==> src/rtl/cmd_reply_gen.sv <==
// cmd_reply_gen: captures an echoed command header burst and an optional
// reply payload burst, then emits one contiguous reply frame:
//   header (first byte | 0x80), len[15:8], len[7:0], payload, XOR checksum.
// Ports:
//   clk, rst          clock, synchronous active-high reset
//   reply_con/_en     header byte stream from the command parser
//   ack_data/_en      payload byte stream (readback data)
//   tx_ready          downstream can take a whole frame (sampled in WAIT_TX only)
//   con_dout/_en      reply frame byte stream (0x00 when not valid)
//   busy              high whenever the FSM is not idle
//   pl_ovf            one-cycle pulse per dropped payload byte
module cmd_reply_gen #(
  parameter int TIMEOUT = 1023,
  parameter int PL_MAX  = 256
) (
  input  logic       clk,
  input  logic       rst,
  input  logic [7:0] reply_con,
  input  logic       reply_con_en,
  input  logic [7:0] ack_data,
  input  logic       ack_data_en,
  input  logic       tx_ready,
  output logic [7:0] con_dout,
  output logic       con_dout_en,
  output logic       busy,
  output logic       pl_ovf
);
  localparam int          AW      = (PL_MAX > 1) ? $clog2(PL_MAX) : 1;
  localparam logic [9:0]  TO_LAST = 10'(TIMEOUT - 1);
  localparam logic [15:0] PL_LIM  = 16'(PL_MAX);

  typedef enum logic [3:0] {
    IDLE, HDR_CAP, WAIT_PL, PL_CAP, WAIT_TX,
    SEND_HDR, SEND_LEN, SEND_PL, SEND_CHK
  } state_t;

  state_t      state;
  logic [7:0]  hdr [8];
  logic [7:0]  mem [PL_MAX];
  logic [3:0]  hdr_len;
  logic [15:0] pl_len;
  logic [15:0] idx;
  logic [7:0]  chk;
  logic [9:0]  tcnt;

  assign busy = (state != IDLE);

  // Header buffer: byte 0 on burst start, then up to 7 more; extras dropped.
  always_ff @(posedge clk) begin
    if (state == IDLE && reply_con_en)
      hdr[0] <= reply_con;
    else if (state == HDR_CAP && reply_con_en && hdr_len < 4'd8)
      hdr[hdr_len[2:0]] <= reply_con;
  end

  // Payload buffer: pl_len doubles as the write pointer (0 in WAIT_PL).
  always_ff @(posedge clk) begin
    if (ack_data_en && (state == WAIT_PL || (state == PL_CAP && pl_len < PL_LIM)))
      mem[pl_len[AW-1:0]] <= ack_data;
  end

  // In the SEND_* states the state names the class of byte currently on
  // con_dout; each edge picks the next byte so the first header byte lands
  // one cycle after tx_ready is seen and the frame has no gaps. chk always
  // holds the XOR of every byte emitted so far.
  always_ff @(posedge clk) begin
    if (rst) begin
      state       <= IDLE;
      hdr_len     <= '0;
      pl_len      <= '0;
      idx         <= '0;
      chk         <= '0;
      tcnt        <= '0;
      con_dout    <= '0;
      con_dout_en <= 1'b0;
      pl_ovf      <= 1'b0;
    end else begin
      pl_ovf <= 1'b0;
      case (state)
        IDLE: if (reply_con_en) begin
          hdr_len <= 4'd1;
          pl_len  <= '0;
          state   <= HDR_CAP;
        end
        HDR_CAP: if (reply_con_en) begin
          if (hdr_len < 4'd8) hdr_len <= hdr_len + 4'd1;
        end else begin
          tcnt  <= '0;
          state <= WAIT_PL;
        end
        // Payload wins over a simultaneous header byte. The counter stops at
        // TO_LAST, so it can never wrap.
        WAIT_PL: if (ack_data_en) begin
          pl_len <= 16'd1;
          state  <= PL_CAP;
        end else if (tcnt >= TO_LAST) begin
          pl_len <= '0;
          state  <= WAIT_TX;
        end else begin
          tcnt <= tcnt + 10'd1;
        end
        PL_CAP: if (ack_data_en) begin
          if (pl_len < PL_LIM) pl_len <= pl_len + 16'd1;
          else                 pl_ovf <= 1'b1;
        end else begin
          state <= WAIT_TX;
        end
        WAIT_TX: if (tx_ready) begin
          con_dout    <= hdr[0] | 8'h80;
          con_dout_en <= 1'b1;
          chk         <= hdr[0] | 8'h80;
          idx         <= 16'd1;
          state       <= SEND_HDR;
        end
        SEND_HDR: if (idx < 16'(hdr_len)) begin
          con_dout <= hdr[idx[2:0]];
          chk      <= chk ^ hdr[idx[2:0]];
          idx      <= idx + 16'd1;
        end else begin
          con_dout <= pl_len[15:8];
          chk      <= chk ^ pl_len[15:8];
          idx      <= '0;
          state    <= SEND_LEN;
        end
        // idx 0: high length byte showing; idx 1: low length byte showing.
        SEND_LEN: if (idx == 16'd0) begin
          con_dout <= pl_len[7:0];
          chk      <= chk ^ pl_len[7:0];
          idx      <= 16'd1;
        end else if (pl_len != 16'd0) begin
          con_dout <= mem[{AW{1'b0}}];
          chk      <= chk ^ mem[{AW{1'b0}}];
          state    <= SEND_PL;
        end else begin
          con_dout <= chk;
          state    <= SEND_CHK;
        end
        SEND_PL: if (idx < pl_len) begin
          con_dout <= mem[idx[AW-1:0]];
          chk      <= chk ^ mem[idx[AW-1:0]];
          idx      <= idx + 16'd1;
        end else begin
          con_dout <= chk;
          state    <= SEND_CHK;
        end
        SEND_CHK: begin
          con_dout    <= '0;
          con_dout_en <= 1'b0;
          hdr_len     <= '0;
          pl_len      <= '0;
          idx         <= '0;
          chk         <= '0;
          tcnt        <= '0;
          state       <= IDLE;
        end
        default: state <= IDLE;
      endcase
    end
  end
endmodule

==> config.mk <==
export PLATFORM = ihp-sg13g2
export DESIGN_NAME = cmd_reply_gen
export DESIGN_NICKNAME = d
export VERILOG_FILES = /design/src/rtl/cmd_reply_gen.sv
export SDC_FILE = /design/constraint.sdc
export NUM_CORES = 2
export LEC_CHECK = 0
export ABC_CLOCK_PERIOD_IN_PS = 2800
export BUFFER_PORTS_ARGS = -buffer_cell sg13g2_buf_2
export CAP_MARGIN = 25
export CORE_MARGIN = 17
export CORE_UTILIZATION = 65
export DETAILED_ROUTE_END_ITERATION = 7
export HOLD_SLACK_MARGIN = 0.06
export PLACE_DENSITY = 0.95
export RECOVER_POWER = 25
export SETUP_SLACK_MARGIN = 0.2
export SLEW_MARGIN = 20
export SYNTH_ARGS = -nofsm -noshare
export SYNTH_HDL_FRONTEND = slang
export SYNTH_SLANG_ARGS = --single-unit
==> constraint.sdc <==
create_clock -name clk -period 2.8 [get_ports clk]
set_clock_uncertainty 0.2 [all_clocks]
set_input_delay 0.84 -clock clk [delete_from_list [all_inputs] [get_ports clk]]
set_output_delay 0.84 -clock clk [all_outputs]
set_load 0.03 [all_outputs]
# After elaboration in Yosys (flattened, before gate mapping)
# Memory sizes are Yosys's and may differ from the RTL's. A register that Yosys moved wholly into a read port is not among the register bits.
# Cells that the tools add are included.
# word_totals
elab_cells,134
reg_bits,68
n_memories,2
ram_bits,2112
input_bits,21
# mem_list
memory,words,width,rd,rd_ports_with_merged_regs,write_ports,line_no,rtl
mem,256,8,2,1,1,39,logic [7:0] mem [PL_MAX];
hdr,8,8,2,1,1,38,logic [7:0] hdr [8];
# classes
n_lt_le_gt_ge,5
n_eq_ne,25
bitwise_logic,7
add_sub_neg,4
muxes,57
n_reduce_logical,25
# op_table
operator,count
two-way mux 16 bit,9
two-way mux 8 bit,12
one-hot mux 16 bit (5 select lines),1
one-hot mux 8 bit (5 select lines),2
one-hot mux 16 bit (4 select lines),1
two-way mux 4 bit,12
XOR 8 bit,5
adder 16 x 1 -> 16 bit (second input constant),2
one-hot mux 4 bit (8 select lines),1
two-way mux 10 bit,3
one-hot mux 10 bit (3 select lines),1
inequality test 2 bit (second input constant),13
== test 4 x 3 -> 1 bit (second input constant),4
zero test 16 bit,1
less-than comparator 16 bit,1
less-than comparator 16 x 4 -> 1 bit,1
less-than comparator 16 x 9 -> 1 bit (second input constant),1
AND reduction 4 bit,4
nonzero test 16 bit,1
one-hot mux 4 bit (3 select lines),1
adder 10 x 1 -> 10 bit (second input constant),1
>= comparator 10 bit (second input constant),1
two-way mux 1 bit,10
two-way mux 3 bit,3
22 further kinds,32

# Depth between registers and ports, before layout
# logic_depth
depth_word,8
mapped_depth,15
depth_no_buf,9

# Worst setup path before layout
# OpenSTA, ideal clock, no wires.
# synth_path
kind,input-to-reg
from,input port ack_data_en
to,register pl_len[13]
setup_time_ps,123
path_slack_ps,558
n_path_buf,5
t_arrival_ps,1919
t_required_ps,2477
path_stages,12
path_cell_list,buf_2 > or3_1 > buf_2 > nand2b_1 > nor2b_2 > buf_8 > and2_1 > buf_8 > and4_1 > buf_4 > nand4_1 > a21oi_1
# synth_between
elab_chain_len,2
word_cells_on_any_way,5
cone_classes,2 x eq/ne; 2 x mux; 1 x reduce/logical
# synth_lines
element,line_no,rtl
"start, declared",21,"input logic ack_data_en,"
"inequality test 3 x 2 -> 1 bit (no source line), or another cell as far along",--,
AND reduction 5 bit (no source line) or one-hot mux 16 bit (4 select lines) (tied branches),--,
"end signal, assigned",103,if (pl_len < PL_LIM) pl_len <= pl_len + 16'd1;
"end, declared",41,logic [15:0] pl_len;
# Parallel ways exist; a longest one is shown, timed or not.
# A chain may end at the register's enable or synchronous reset.

==> metrics.yaml <==
outcome: "finished, violations left"
violations: "max-fanout violations, negative setup slack"
cap_violations: 0
leakagePower_nw: 6540
clk_latency_ns: 0.48
gp_congestion: 0.540
pin_count: 32
postRouteAntennaNets: 0
synth-seq-cells: 2188
start_util_pct: 65.3
tightestPinTransition_ns: 0.893
dieArea_um2: 337000
finalHoldViolations: 0
grt-ovfl-total: 0
final_common_cell: "mux2_1"
drv_fanout: 1
yosysSeqAreaShare_pct: 55.2
cts.root.buffer_cell: "buf_16"
synthesis.area_um2: 194000
cts.sink_count: 2188
p_total_mw: 80.2
h-tree-depth: 6
coreArea_um2: 297000
crit_top_cell: "buf_8"
crit_arrival_ns: 3.23
synthTopCellsByArea: "dfrbpq_1, mux2_1, mux4_1"
fin_crit_sh_pct: 111
clk_path_buf_depth: 4
grt_pass1_vias: 78700
drc_errors: 0
post-dp-hpwl_um: 309000
synth_top_cell_area_share_pct: 55.2
worst_setup_path_end_kind: "register"
port_buffers: 31
path_cells: "buf_8, buf_8, buf_8, buf_2, mux4_1, mux4_1, and2_1, a221oi_1, a22oi_1, a221oi_1, buf_2, o21ai_1, or3_1, nand3_1"
synth_top_flop_cell: "dfrbpq_1"
synth_cell_type_count: 41
synth_compound_area_share_pct: 1.58
clock.fmax_mhz: 322
synth_top_area_cell: "dfrbpq_1"
cp_slowest_cell: "a22oi_1"
grt_usage_pct: 20.8
area_growth_pct: 17.9
critPathMaxFanout: 8
timing.final.ws_setup_ns: -0.306
synth-simple-area-share_pct: 4.04
tns_ns: -4.60
grt_pass1_wl_um: 779000
fillerInstances: 8329
rsz0062_at_grt: "true"
nets: 10100
die_w_um: 581
syn_inst: 7176
setup-violations-final: 92
routedWlPerCell_um: 61.2
synth_comb_area_leader: "multiplexers"
post_drt_via_cell_ratio: 8.60
maxSlewViolCount: 0
antennaDiodeCount: 0
path_class: "register to register"
layout_common_cells: "mux2_1, tiehi, dfrbpq_1, buf_1, mux4_1"
first_iter_violations: 13400
clk_pin_slew_ns: 0.03
antenna_found_initial: 3
power_density_nw_per_um2: 350
slew_headroom_pct: 64.4
layout-drive-gt1-share_pct: 10.9
slowest_delay_ns: 0.31
cts_buffers: 355
taps: 0
synth_xor_area_share_pct: 0.187
row_count: 144
peakVddDrop_mv: 9.81
cts_tree: "done"
drtPass1Iterations: 8
worstHoldPathType: "register to register"
die_y_um: 581
crit_path_start_kind: "register"
wirelength_um: 619000
synth.area.mux_share_pct: 32.2
vias: 87000
yosysWarnings: 1
grt_max_degree: 17
worstPathRequired_ns: 2.93
finalCriticalPeriod_ns: 3.11
avgSynthCellArea_um2: 27.1
## cell families (layout without fill, tap and decap cells)
group / count (synthesis) / count (layout)
AND/OR/NAND/NOR: 891 / 891
buffers and inverters: 965 / 1716
other: 1 / 2188
XOR/XNOR: 25 / 25
AO/OA/AOI/OAI: 283 / 283
flip-flops: 2188 / 2188
multiplexers: 2823 / 2823
## sequential cells by signal, indices dropped and copies added, names as in the netlist, named ones only
register     flops
mem           2048
hdr             64
idx             16
pl_len          16
tcnt            10
chk              8
con_dout         8
hdr_len          4
state            4
con_dout_en      1
pl_ovf           1
## synth_stat cells (4+ instances only)
| cell | n |
|---|---|
| a21o_1 | 15 |
| a21oi_1 | 66 |
| a221oi_1 | 67 |
| a22oi_1 | 39 |
| and2_1 | 37 |
| and3_1 | 4 |
| and4_1 | 7 |
| buf_1 | 318 |
| buf_16 | 17 |
| buf_2 | 118 |
| buf_4 | 239 |
| buf_8 | 219 |
| dfrbpq_1 | 2188 |
| inv_1 | 48 |
| inv_2 | 6 |
| mux2_1 | 2252 |
| mux4_1 | 571 |
| nand2_1 | 286 |
| nand2_2 | 47 |
| nand2b_1 | 72 |
| nand3_1 | 67 |
| nand3b_1 | 11 |
| nand4_1 | 28 |
| nor2_1 | 142 |
| nor2_2 | 12 |
| nor2b_1 | 54 |
| nor2b_2 | 31 |
| nor3_1 | 45 |
| nor4_1 | 17 |
| nor4_2 | 6 |
| o21ai_1 | 93 |
| or2_1 | 11 |
| or3_1 | 8 |
| xnor2_1 | 13 |
| xor2_1 | 12 |
## critical path, delay by kind of cell, from the launching register on
family,cells,cell delay [ns]
compound gates,4,0.93
simple gates,3,0.41
buf+inv,5,0.68
mux,2,0.49
flops,1,0.24
## what timing repair did
| item | CTS | global route |
|---|---|---|
| setup buffers | 23 | 72 |
| pin swaps | 46 | 71 |
| resized for setup | 157 | 195 |
| hold buffers | 0 | 0 |
| endpoints found under the setup margin | 451 | 942 |
## final cells by class
cell class | instances | area (µm²) | share of cell area (%)
multi-input cells | 4022 | 74300 | 32.4
inverters | 54 | 308 | 0.135
tie cells | 2188 | 15900 | 6.94
clock inverters | 1 | 10.9 | 0.00476
repair buffers | 1260 | 13100 | 5.71
flip-flops and latches | 2188 | 107000 | 46.8
clock buffers | 401 | 18200 | 7.95
## where the power goes
group          internal [mW]  switching [mW]
registers               42.8           0.326
clock network           20.9            11.5
logic                   1.71            2.98
## per-stage QoR
stage	instances	area (µm²)	hold WS (ns)	util, %	worst slack, ns
3_5_place_dp	9617	207000	0.0840	69.8	-0.0239
6_report	10100	229000	0.0928	77.0	-0.306
5_1_grt	10100	229000	0.111	77.0	-0.185
3_3_place_gp	9617	207000	0.0763	69.8	0.00129
4_1_cts	10000	227000	0.0904	76.3	0.0535
2_1_floorplan	9363	210000	0.0617	-	0.558
## final timing paths
kind | from | end | slack (ns) | cells after the start
setup / recovery | register | chk[0]$_SDFFE_PP0P_ | -0.31 | 14
setup reg to reg | register | chk[0]$_SDFFE_PP0P_ | -0.31 | 14
hold reg to reg | tcnt[9]$_SDFFE_PP0P_ | tcnt[9]$_SDFFE_PP0P_ | 0.09 | 2
hold / removal | tcnt[9]$_SDFFE_PP0P_ | tcnt[9]$_SDFFE_PP0P_ | 0.09 | 2
## routing by layer
metal | vias up | global-route usage (%) | wire [µm]
Metal1 | 32000 | - | -
Metal2 | 42300 | 50.8 | 264000
Metal3 | 11500 | 27.4 | 215000
Metal4 | 1246 | 7.47 | 129000
Metal5 | - | 0.383 | 11700
(Power assumes the default switching activity.)
